==> src/rtl/hog_axil_pkg.sv <==
// hog_axil_pkg: shared register map, response codes, FSM state types and
// helpers for the HOG accelerator AXI4-Lite control slave.
package hog_axil_pkg;

  // Word indices (byte address bits [4:2])
  localparam logic [2:0] REG_CTRL    = 3'd0;
  localparam logic [2:0] REG_STATUS  = 3'd1;
  localparam logic [2:0] REG_CFG0    = 3'd2;
  localparam logic [2:0] REG_CFG1    = 3'd3;
  localparam logic [2:0] REG_CFG2    = 3'd4;
  localparam logic [2:0] REG_CFG3    = 3'd5;
  localparam logic [2:0] REG_IRQ_EN  = 3'd6;
  localparam logic [2:0] REG_VERSION = 3'd7;

  localparam logic [1:0] RESP_OKAY   = 2'b00;
  localparam logic [1:0] RESP_SLVERR = 2'b10;

  localparam logic [31:0] HOG_VERSION = 32'h0001_0000;

  localparam int STATUS_READY_BIT = 0;
  localparam int STATUS_DONE_BIT  = 1;

  typedef enum logic {W_IDLE = 1'b0, W_RESP = 1'b1} wr_state_t;
  typedef enum logic {R_IDLE = 1'b0, R_DATA = 1'b1} rd_state_t;

  // Byte-lane merge of a new write word into the stored word.
  function automatic logic [31:0] strb_merge(input logic [31:0] old_word,
                                             input logic [31:0] new_word,
                                             input logic [3:0]  strb);
    logic [31:0] res;
    for (int b = 0; b < 4; b++) begin
      res[8*b +: 8] = strb[b] ? new_word[8*b +: 8] : old_word[8*b +: 8];
    end
    return res;
  endfunction

endpackage

==> src/rtl/hog_axil_reg_bank.sv <==
// hog_axil_reg_bank: register decode, byte-enable merge, storage and read mux.
// Optional feature macro: HOG_AXIL_IRQ_EN (implements IRQ_EN and irq_o).
module hog_axil_reg_bank
  import hog_axil_pkg::*;
(
  input  logic        clk,
  input  logic        rst,
  input  logic        we,
  input  logic [2:0]  waddr,
  input  logic [31:0] wdata,
  input  logic [3:0]  wstrb,
  input  logic [2:0]  raddr,
  output logic [31:0] rdata,
  output logic        wr_err,
  input  logic        ready_i,
  input  logic        done_i,
  output logic        start_o,
  output logic [31:0] cfg0_o,
  output logic [31:0] cfg1_o,
  output logic [31:0] cfg2_o,
  output logic [31:0] cfg3_o,
  output logic        irq_o
);

  logic irq_en_r;
  logic done_r;
  logic done_w1c;

  assign wr_err   = (waddr == REG_VERSION);
  assign done_w1c = we && (waddr == REG_STATUS) && wstrb[0] && wdata[STATUS_DONE_BIT];

  // Register storage, start pulse, sticky DONE and interrupt generation
  always_ff @(posedge clk or posedge rst) begin
    if (rst) begin
      cfg0_o   <= 32'h0;
      cfg1_o   <= 32'h0;
      cfg2_o   <= 32'h0;
      cfg3_o   <= 32'h0;
      irq_en_r <= 1'b0;
      done_r   <= 1'b0;
      start_o  <= 1'b0;
      irq_o    <= 1'b0;
    end else begin
      start_o <= we && (waddr == REG_CTRL) && wstrb[0] && wdata[0];
      if (we) begin
        case (waddr)
          REG_CFG0: cfg0_o <= strb_merge(cfg0_o, wdata, wstrb);
          REG_CFG1: cfg1_o <= strb_merge(cfg1_o, wdata, wstrb);
          REG_CFG2: cfg2_o <= strb_merge(cfg2_o, wdata, wstrb);
          REG_CFG3: cfg3_o <= strb_merge(cfg3_o, wdata, wstrb);
          default: ;
        endcase
      end
      // A completion on the same edge as the clear must not be lost
      if (done_i) begin
        done_r <= 1'b1;
      end else if (done_w1c) begin
        done_r <= 1'b0;
      end
`ifdef HOG_AXIL_IRQ_EN
      if (we && (waddr == REG_IRQ_EN) && wstrb[0]) begin
        irq_en_r <= wdata[0];
      end
      irq_o <= done_r & irq_en_r;
`else
      irq_en_r <= 1'b0;
      irq_o    <= 1'b0;
`endif
    end
  end

  // Read mux; STATUS.ready is the live core signal
  always_comb begin
    rdata = 32'h0;
    case (raddr)
      REG_STATUS: begin
        rdata[STATUS_READY_BIT] = ready_i;
        rdata[STATUS_DONE_BIT]  = done_r;
      end
      REG_CFG0:    rdata = cfg0_o;
      REG_CFG1:    rdata = cfg1_o;
      REG_CFG2:    rdata = cfg2_o;
      REG_CFG3:    rdata = cfg3_o;
      REG_IRQ_EN:  rdata = {31'h0, irq_en_r};
      REG_VERSION: rdata = HOG_VERSION;
      default:     rdata = 32'h0;
    endcase
  end

endmodule

==> src/rtl/hog_axil_slave.sv <==
// hog_axil_slave: AXI4-Lite GP slave for the HOG accelerator control bus.
// Holds the write/read handshake FSMs; registers live in hog_axil_reg_bank.
// Optional feature macro: HOG_AXIL_IRQ_EN.
module hog_axil_slave
  import hog_axil_pkg::*;
#(
  parameter int C_S_AXI_GP_DATA_WIDTH = 32,
  parameter int C_S_AXI_GP_ADDR_WIDTH = 5
) (
  input  logic                             clk,
  input  logic                             rst,
  input  logic [C_S_AXI_GP_ADDR_WIDTH-1:0] s_axi_awaddr,
  input  logic [2:0]                       s_axi_awprot,
  input  logic                             s_axi_awvalid,
  output logic                             s_axi_awready,
  input  logic [C_S_AXI_GP_DATA_WIDTH-1:0] s_axi_wdata,
  input  logic [3:0]                       s_axi_wstrb,
  input  logic                             s_axi_wvalid,
  output logic                             s_axi_wready,
  output logic [1:0]                       s_axi_bresp,
  output logic                             s_axi_bvalid,
  input  logic                             s_axi_bready,
  input  logic [C_S_AXI_GP_ADDR_WIDTH-1:0] s_axi_araddr,
  input  logic [2:0]                       s_axi_arprot,
  input  logic                             s_axi_arvalid,
  output logic                             s_axi_arready,
  output logic [C_S_AXI_GP_DATA_WIDTH-1:0] s_axi_rdata,
  output logic [1:0]                       s_axi_rresp,
  output logic                             s_axi_rvalid,
  input  logic                             s_axi_rready,
  output logic                             start_o,
  output logic [31:0]                      cfg0_o,
  output logic [31:0]                      cfg1_o,
  output logic [31:0]                      cfg2_o,
  output logic [31:0]                      cfg3_o,
  input  logic                             ready_i,
  input  logic                             done_i,
  output logic                             irq_o
);

  wr_state_t   w_state;
  rd_state_t   r_state;
  logic        aw_held, w_held;
  logic [2:0]  aw_addr_r;
  logic [31:0] wdata_r;
  logic [3:0]  wstrb_r;
  logic        aw_hs, w_hs, ar_hs, aw_have, w_have, commit;
  logic [2:0]  wr_addr;
  logic [31:0] wr_data;
  logic [3:0]  wr_strb;
  logic [31:0] bank_rdata;
  logic        wr_err;
  logic        unused_ok;

  assign unused_ok   = ^{s_axi_awprot, s_axi_arprot, s_axi_awaddr[1:0], s_axi_araddr[1:0]};
  assign s_axi_rresp = RESP_OKAY;

  // Handshake detection and selection of held vs. live write payload
  always_comb begin
    aw_hs   = s_axi_awvalid && s_axi_awready;
    w_hs    = s_axi_wvalid && s_axi_wready;
    ar_hs   = s_axi_arvalid && s_axi_arready;
    aw_have = aw_held || aw_hs;
    w_have  = w_held || w_hs;
    commit  = (w_state == W_IDLE) && aw_have && w_have;
    wr_addr = aw_held ? aw_addr_r : s_axi_awaddr[4:2];
    wr_data = w_held ? wdata_r : s_axi_wdata;
    wr_strb = w_held ? wstrb_r : s_axi_wstrb;
  end

  hog_axil_reg_bank u_reg_bank (
    .clk     (clk),
    .rst     (rst),
    .we      (commit),
    .waddr   (wr_addr),
    .wdata   (wr_data),
    .wstrb   (wr_strb),
    .raddr   (s_axi_araddr[4:2]),
    .rdata   (bank_rdata),
    .wr_err  (wr_err),
    .ready_i (ready_i),
    .done_i  (done_i),
    .start_o (start_o),
    .cfg0_o  (cfg0_o),
    .cfg1_o  (cfg1_o),
    .cfg2_o  (cfg2_o),
    .cfg3_o  (cfg3_o),
    .irq_o   (irq_o)
  );

  // Write FSM: collect AW and W in any order, commit, then hold B until accepted
  always_ff @(posedge clk or posedge rst) begin
    if (rst) begin
      w_state       <= W_IDLE;
      s_axi_awready <= 1'b0;
      s_axi_wready  <= 1'b0;
      s_axi_bvalid  <= 1'b0;
      s_axi_bresp   <= RESP_OKAY;
      aw_held       <= 1'b0;
      w_held        <= 1'b0;
      aw_addr_r     <= 3'd0;
      wdata_r       <= 32'h0;
      wstrb_r       <= 4'h0;
    end else begin
      case (w_state)
        W_IDLE: begin
          if (commit) begin
            aw_held       <= 1'b0;
            w_held        <= 1'b0;
            s_axi_awready <= 1'b0;
            s_axi_wready  <= 1'b0;
            s_axi_bvalid  <= 1'b1;
            s_axi_bresp   <= wr_err ? RESP_SLVERR : RESP_OKAY;
            w_state       <= W_RESP;
          end else begin
            if (aw_hs) begin
              aw_held   <= 1'b1;
              aw_addr_r <= s_axi_awaddr[4:2];
            end
            if (w_hs) begin
              w_held  <= 1'b1;
              wdata_r <= s_axi_wdata;
              wstrb_r <= s_axi_wstrb;
            end
            s_axi_awready <= !aw_have;
            s_axi_wready  <= !w_have;
          end
        end
        W_RESP: begin
          if (s_axi_bready) begin
            s_axi_bvalid  <= 1'b0;
            s_axi_awready <= 1'b1;
            s_axi_wready  <= 1'b1;
            w_state       <= W_IDLE;
          end
        end
        default: w_state <= W_IDLE;
      endcase
    end
  end

  // Read FSM: register the read data on AR handshake, hold until accepted
  always_ff @(posedge clk or posedge rst) begin
    if (rst) begin
      r_state       <= R_IDLE;
      s_axi_arready <= 1'b0;
      s_axi_rvalid  <= 1'b0;
      s_axi_rdata   <= 32'h0;
    end else begin
      case (r_state)
        R_IDLE: begin
          if (ar_hs) begin
            s_axi_rdata   <= bank_rdata;
            s_axi_rvalid  <= 1'b1;
            s_axi_arready <= 1'b0;
            r_state       <= R_DATA;
          end else begin
            s_axi_arready <= 1'b1;
          end
        end
        R_DATA: begin
          if (s_axi_rready) begin
            s_axi_rvalid  <= 1'b0;
            s_axi_arready <= 1'b1;
            r_state       <= R_IDLE;
          end
        end
        default: r_state <= R_IDLE;
      endcase
    end
  end

endmodule

==> config.mk <==
export PLATFORM = asap7
export DESIGN_NAME = hog_axil_slave
export DESIGN_NICKNAME = d
export VERILOG_FILES = /design/src/rtl/hog_axil_pkg.sv /design/src/rtl/hog_axil_reg_bank.sv /design/src/rtl/hog_axil_slave.sv
export SDC_FILE = /design/constraint.sdc
export NUM_CORES = 1
export LEC_CHECK = 0
export BUFFER_PORTS_ARGS = -buffer_cell BUFx2_ASAP7_75t_R
export CAP_MARGIN = 15
export CORE_MARGIN = 1
export CORE_UTILIZATION = 46
export CORNER = TC
export DETAILED_ROUTE_END_ITERATION = 16
export HOLD_SLACK_MARGIN = 5.0
export PLACE_DENSITY = 0.69
export SETUP_SLACK_MARGIN = 20.0
export SLEW_MARGIN = 20
export SYNTH_ARGS = -nofsm -noshare
export SYNTH_HDL_FRONTEND = slang
export SYNTH_SLANG_ARGS = --single-unit
==> constraint.sdc <==
# times in ps, capacitances in fF
create_clock -name clk -period 800 [get_ports clk]
set_input_delay 0 -clock clk [delete_from_list [all_inputs] [get_ports clk]]
set_output_delay 0 -clock clk [all_outputs]
set_load 5 [all_outputs]
==> results of run 1 <==
[cell families after synthesis]
| family | share of synthesized area [%] |
|---|---|
| AOI/OAI and AO/OA | 22.6 |
| buffers and inverters | 9.57 |
| DFF | 48.6 |
| and+or+nand+nor | 19.2 |
| other | 0.0531 |
[metrics by stage]
step	util (%)	total power (uW)	hold slack, ps	instances	cell area, um^2
floorplan	-	1270	-3.23	1341	174
global placement	53.3	1410	16.7	1622	187
detailed placement	53.3	1420	18.1	1622	187
CTS	60.5	1760	5.46	1912	212
global route	60.7	1830	5.31	1915	213
finish	60.7	1770	9.24	1915	213
[routing by layer]
metal,up-vias,wire [um]
M7,-,0
M6,0,0
M5,0,117
M4,156,514
M3,902,2070
M2,7334,1550
M1,4831,-
[where the power goes]
part / switching [uW] / internal [uW]
registers: 118 / 513
logic: 526 / 322
clock network: 113 / 181
[sequential cells by signal, summed over array words and instances, names as in the netlist, 3 cells and up]
name	flops
u_reg_bank.cfg0_o	32
aw_addr_r	3
u_reg_bank.cfg1_o	32
u_reg_bank.cfg2_o	32
u_reg_bank.cfg3_o	32
wdata_r	32
wstrb_r	4
s_axi_rdata	32
[layout by cell type, fill, tap and decap left out, types with 2 or more instances in the layout]
master                   count
NAND2x2_ASAP7_75t_R          4
BUFx16f_ASAP7_75t_R          2
OR3x1_ASAP7_75t_R            6
OR2x2_ASAP7_75t_R            5
INVx8_ASAP7_75t_R            2
INVx1_ASAP7_75t_R          179
BUFx4_ASAP7_75t_R            3
AND4x1_ASAP7_75t_R          65
AO21x1_ASAP7_75t_R           9
AO21x2_ASAP7_75t_R           2
BUFx3_ASAP7_75t_R            7
AO221x1_ASAP7_75t_R         31
OA211x2_ASAP7_75t_R         40
OA21x2_ASAP7_75t_R          74
DFFASRHQNx1_ASAP7_75t_R    211
TIELOx1_ASAP7_75t_R          4
BUFx10_ASAP7_75t_R           7
AND2x2_ASAP7_75t_R           7
TIEHIx1_ASAP7_75t_R        211
BUFx2_ASAP7_75t_R          467
AND3x1_ASAP7_75t_R          76
BUFx8_ASAP7_75t_R           31
AOI21x1_ASAP7_75t_R        128
NAND2x1_ASAP7_75t_R        149
OAI21x1_ASAP7_75t_R         33
AOI22x1_ASAP7_75t_R          3
NAND3x1_ASAP7_75t_R          2
NAND3x2_ASAP7_75t_R          6
NOR2x1_ASAP7_75t_R           3
[cell type report]
type / count / area [um^2] / share of cell area, %
inverter: 183 / 8.28 / 3.88
tie: 215 / 9.40 / 4.41
tap: 138 / 4.02 / 1.89
sequential: 211 / 80.0 / 37.5
multi-input combinational: 650 / 68.9 / 32.3
timing repair buffer: 470 / 34.9 / 16.4
clock buffer: 48 / 7.67 / 3.60
[path summary, 6_finish.rpt]
check	slack [ps]	end	startpoint
hold / removal	9	s_axi_rvalid	s_axi_arvalid
hold reg to reg	57	u_reg_bank.cfg2_o[24]	u_reg_bank.cfg2_o[24]
setup / recovery	336	u_reg_bank.cfg1_o[16]	w_held
setup reg to reg	336	u_reg_bank.cfg1_o[16]	w_held
min in group asynchronous	12	s_axi_rdata[20]	rst
max in group asynchronous	671	wdata_r[3]	rst
[critical path, cell delays in order (launching register included)]
cell,delay [ps]
DFFASRHQNx1_ASAP7_75t_R,73
INVx3_ASAP7_75t_R,65
AO21x2_ASAP7_75t_R,45
OA211x2_ASAP7_75t_R,102
BUFx3_ASAP7_75t_R,65
NAND2x1_ASAP7_75t_R,46
AOI21x1_ASAP7_75t_R,23
==> PnR_summary.wiki, run 1 <==
{| class="wikitable"
! Metric !! Value
|-
| Count of hold-fix buffers inserted at cts || ~240
|-
| Residual DRC count || 0
|-
| PortBufs || 217
|-
| Final count of negative-setup-slack endpoints || 0
|-
| GR Layer Usage M3 || around a quarter
|-
| Total grt overflow || 0
|-
| M2 routing resource usage after global routing || 27.9%
|-
| Post-detail-place hpwl || around 2900 um
|-
| Floorplan core area || 351 um^2
|-
| Count of cells along the worst register-to-register path || 6
|-
| Unrepaired setup endpoints after global routing || no
|-
| Number of endpoints with negative hold slack in the final report || 0
|-
| Largest net degree at the start of global routing || 96
|-
| Clock slew at reported path FFs || 16 ps
|-
| Setup Total Neg Slack || 0 ps
|-
| Vias || about 13000
|-
| Mean routed wirelength per cell || about 2.2 um
|-
| Setup clock skew after layout || between 8 and 9 ps
|-
| Instance count of the mapped netlist || between 1000 and 1500
|-
| Layer carrying the most global-route usage || M2
|-
| Most numerous cell types in the synthesized netlist || DFFASRHQNx1_ASAP7_75t_R, INVx1_ASAP7_75t_R, NAND2x1_ASAP7_75t_R
|-
| Number of max-cap violations || 0
|-
| Fraction of M4 tracks used by global routing || 3.07%
|-
| Post-CTS setup repair buffer count || 0
|-
| Post-layout worst setup margin || about 340 ps
|-
| Residual antenna-violating net count after detailed routing || 0
|-
| Max-slew violation total from the final report || 0
|-
| Cell variety after synth || 37
|-
| Maximum fanout along the worst path || 45
|-
| Vias in the first global route || around 12000
|-
| Ys Warns || 1
|-
| Asr flop ratio synth || between 90% and 100%
|-
| RD Place Congestion || between 0.5 and 0.6
|-
| Top-count cell post-synth || DFFASRHQNx1_ASAP7_75t_R
|-
| Req. time, crit path || 875 ps
|-
| Synthesized flop and latch total || 211
|-
| TritonCTS clock tree || done
|-
| Biggest area contributors in the synthesized netlist || DFFASRHQNx1_ASAP7_75t_R, AOI21x1_ASAP7_75t_R, NAND2x1_ASAP7_75t_R, INVx1_ASAP7_75t_R, OA21x2_ASAP7_75t_R
|-
| Global Route Usage Sum || between 10% and 20%
|-
| Post-detailed-route via-to-cell ratio || 6.90
|-
| Boundary pin count || between 200 and 250
|-
| Clk sinks || 211
|-
| Hold path cells || 5
|-
| TritonCTS Buffers || 26
|-
| Post-layout nets || about 1800
|-
| Floorplan die width || approximately 21 um
|-
| Area of the mapped netlist || approximately 160 um^2
|-
| # H-tree levels || 1
|-
| Startpoint-to-endpoint class of the critical path || register to register
|-
| Initial DRC Count || about 270
|-
| Max transition margin || 3.89%
|-
| Floorplan die height || 20.9 um
|-
| Clock root buffer || BUFx4_ASAP7_75t_R
|-
| Most used flip-flop cell after synthesis || DFFASRHQNx1_ASAP7_75t_R
|-
| Pwr per Cell Area || ~8300 mW/mm^2
|-
| Post-synth top area share || 48.6%
|-
| Max Clock Freq || around 2.2 GHz
|-
| Initial Utilization || 46.9%
|-
| Cts repair resizes || 0
|-
| Sequential fraction of the synthesis area || between 40 and 50%
|-
| Critical path endpoint category || register
|-
| Iteration count of the initial detailed-routing pass || 4
|-
| Number of inserted diodes || 0
|-
| Share of final-layout standard cells stronger than drive strength 1 || 37.4%
|-
| Largest area contributor in the netlist || DFFASRHQNx1_ASAP7_75t_R
|-
| Area growth from synthesis to final layout || 29.4%
|-
| Slew at the pin closest to its max-slew limit || between 300 and 400 ps
|-
| Area enclosed by the die boundary || between 400 and 500 um^2
|-
| Average cell area after synthesis || 0.146 um^2
|-
| Global-route wire length before repair || 6460 um
|-
| Run status || finished, final reports clean
|-
| Arr. time, crit path || around 540 ps
|-
| Longest Clk Path Bufs || 3
|-
| Leakage Power || 0.157 uW
|-
| Worst hold-check path type || input pin to register
|-
| Final critical-path share of the clock period || between 50% and 60%
|-
| Clk Latency, worst-skew pair || 100 ps
|-
| Max rail drop VDD || roughly 1.9 mV
|-
| Row cnt || about 70
|-
| Worst Setup Slack post-DPL || about 340 ps
|-
| Total wirelength of the detailed-routed design || 4250 um
|-
| Clock period minus final worst setup slack || 464 ps
|-
| Crit path launch type || register
|-
| Count of fill cells added during filler insertion || 1930
|}
(Power assumes the default switching activity.)
==> run 2: changes to the inputs <==
==> constraint.sdc (replaced) <==
# times in ps, capacitances in fF
create_clock -name clk -period 480 [get_ports clk]
set_input_delay 0 -clock clk [delete_from_list [all_inputs] [get_ports clk]]
set_output_delay 0 -clock clk [all_outputs]
set_load 5 [all_outputs]
==> PnR_summary.wiki, run 2 (synthesis gave the netlist of run 1 again) <==
{| class="wikitable"
! Metric !! Value
|-
| Max-slew violation total from the final report || 0 (unchanged)
|-
| Final critical-path share of the clock period || 78.8% (was 58.0%)
|-
| Final count of negative-setup-slack endpoints || 0 (unchanged)
|-
| Number of max-cap violations || 0 (unchanged)
|-
| Crit path launch type || register (unchanged)
|-
| Vias || 13200 (about the same)
|-
| Highest-count cells in the layout ignoring fill and taps || BUFx2_ASAP7_75t_R, DFFASRHQNx1_ASAP7_75t_R, TIEHIx1_ASAP7_75t_R (unchanged)
|-
| Post-CTS setup repair buffer count || 0 (unchanged)
|-
| Run status || finished, final reports clean (unchanged)
|-
| Clock period minus final worst setup slack || 378 ps (was 464 ps)
|-
| RD Place Congestion || 0.554 (was 0.540)
|-
| Count of hold-fix buffers inserted at cts || 249 (was 242)
|-
| Total wirelength of the detailed-routed design || 4170 um (was 4250 um)
|-
| Clock slew at reported path FFs || 15 ps (was 16 ps)
|-
| Residual DRC count || 0 (unchanged)
|-
| Post-detail-place hpwl || 2940 um (was 2880 um)
|-
| Share of the core filled with cells || 60.6% (was 60.7%)
|-
| Global Route Usage Sum || 11.4% (was 11.5%)
|-
| Global-route wire length before repair || 6390 um (was 6460 um)
|-
| Max rail drop VDD || 3.24 mV (was 1.88 mV)
|-
| Worst hold-check path type || input pin to register (unchanged)
|-
| PortBufs || 217 (unchanged)
|-
| CP cell instances || INVx3 -> AO21x2 -> AND5x2 -> BUFx6f -> NAND3x1 -> AOI21x1 (was INVx3 -> AO21x2 -> OA211x2 -> BUFx3 -> NAND2x1 -> AOI21x1)
|-
| Area growth from synthesis to final layout || 29.1% (was 29.4%)
|-
| Post-layout nets || 1828 (was 1818)
|-
| Residual antenna-violating net count after detailed routing || 0 (unchanged)
|-
| Total Power || 2890 uW (was 1770 uW)
|-
| Clock root buffer || BUFx4_ASAP7_75t_R (unchanged)
|-
| Library cell contributing the largest single delay on the critical path || DFFASRHQNx1_ASAP7_75t_R (was OA211x2_ASAP7_75t_R)
|-
| Longest Clk Path Bufs || 3 (unchanged)
|-
| Critical path endpoint category || register (unchanged)
|-
| TritonCTS clock tree || done (unchanged)
|-
| Area enclosed by the die boundary || 438 um^2 (unchanged)
|-
| Leakage Power || 0.155 uW (was 0.157 uW)
|-
| Max transition margin || 19.7% (was 3.89%)
|-
| Boundary pin count || 232 (unchanged)
|-
| Floorplan die width || 20.9 um (unchanged)
|-
| Pwr per Cell Area || 13600 mW/mm^2 (was 8310 mW/mm^2)
|-
| # H-tree levels || 1 (unchanged)
|-
| Iteration count of the initial detailed-routing pass || 4 (unchanged)
|-
| Floorplan core area || 351 um^2 (unchanged)
|-
| Arr. time, crit path || 454 ps (was 539 ps)
|-
| Share of final-layout standard cells stronger than drive strength 1 || 37.5% (was 37.4%)
|-
| Number of inserted diodes || 0 (unchanged)
|-
| Most common library cell in the layout ignoring fill and taps || BUFx2_ASAP7_75t_R (unchanged)
|-
| Vias in the first global route || 11900 (was 12000)
|-
| Req. time, crit path || 556 ps (was 875 ps)
|-
| Setup Total Neg Slack || 0 ps (unchanged)
|-
| Number of endpoints with negative hold slack in the final report || 0 (unchanged)
|-
| Maximum fanout along the worst path || 72 (was 45)
|-
| Post-layout worst setup margin || 102 ps (was 336 ps)
|-
| TritonCTS Buffers || 26 (unchanged)
|-
| Initial Utilization || 46.9% (unchanged)
|-
| Largest stage delay on the critical path || 73 ps (was 102 ps)
|-
| Slew at the pin closest to its max-slew limit || 257 ps (was 308 ps)
|-
| Worst Setup Slack post-DPL || 107 ps (was 339 ps)
|-
| Mean routed wirelength per cell || 2.17 um (was 2.22 um)
|-
| Startpoint-to-endpoint class of the critical path || register to register (unchanged)
|-
| Largest net degree at the start of global routing || 100 (was 96)
|-
| Clk sinks || 211 (unchanged)
|-
| Clk Latency, worst-skew pair || 98 ps (was 100 ps)
|-
| Unrepaired setup endpoints after global routing || no (unchanged)
|-
| Floorplan die height || 20.9 um (unchanged)
|-
| Post-detailed-route via-to-cell ratio || 6.87 (was 6.90)
|-
| Total grt overflow || 0 (unchanged)
|-
| Max Clock Freq || 2.64 GHz (was 2.15 GHz)
|-
| Setup clock skew after layout || 7.91 ps (was 8.94 ps)
|-
| Row cnt || 69 (unchanged)
|-
| Initial DRC Count || 436 (was 271)
|}
## run 2: per-stage QoR
stage,instance area [um^2],hold slack (ps),instances
2_1_floorplan,174,-3.23,1341
3_3_place_gp,188,16.7,1628
3_5_place_dp,188,18.0,1628
4_1_cts,213,5.42,1919
5_1_grt,213,6.75,1919
6_report,213,10.2,1919
## run 2: layout make-up
class / instances / area (um^2)
Clock inverter: 2 / 0.146
Fill cell: 1920 / 138
Tie cell: 215 / 9.40
Clock buffer: 40 / 6.33
Sequential cell: 211 / 80.0
Multi-Input combinational cell: 650 / 68.9
Timing Repair Buffer: 480 / 35.5
Tap cell: 138 / 4.02
Inverter: 183 / 8.31
## run 2: critical path: cells and delay by family, from the launching register on
kind / cells / cell delay (ps)
AND/OR/NAND/NOR: 2 / 106
buffers and inverters: 2 / 81
flip-flops: 1 / 73
AO/OA/AOI/OAI: 2 / 61
## run 2: path summary, 6_finish.rpt
check,from,endpoint,slack (ps),cells after the start
worst min register to register,u_reg_bank.cfg1_o[23],u_reg_bank.cfg1_o[23],57,1
worst max register to register,w_held,u_reg_bank.cfg2_o[11],102,6
max in group asynchronous,rst,wdata_r[4],363,8
worst max-delay path,w_held,u_reg_bank.cfg2_o[11],102,6
min in group asynchronous,rst,s_axi_rdata[0],22,8
worst min-delay path,s_axi_araddr[3],s_axi_rdata[0],10,6
## run 2: power by group
part / internal [uW] / switching, uW / leakage [uW] / total, uW
sequential: 854 / 198 / 0.0411 / 1050
combinational: 534 / 867 / 0.106 / 1400
clock: 250 / 186 / 0.00863 / 436
## run 2: metal layers
layer | global-route usage [%] | vias to the layer above | routed length [um]
M1 | - | 4847 | -
M7 | 0 | - | 0
M3 | 23.0 | 973 | 2000
M2 | 27.9 | 7207 | 1540
M5 | 1.97 | 0 | 118
M6 | 0 | 0 | 0
M4 | 3.03 | 152 | 515
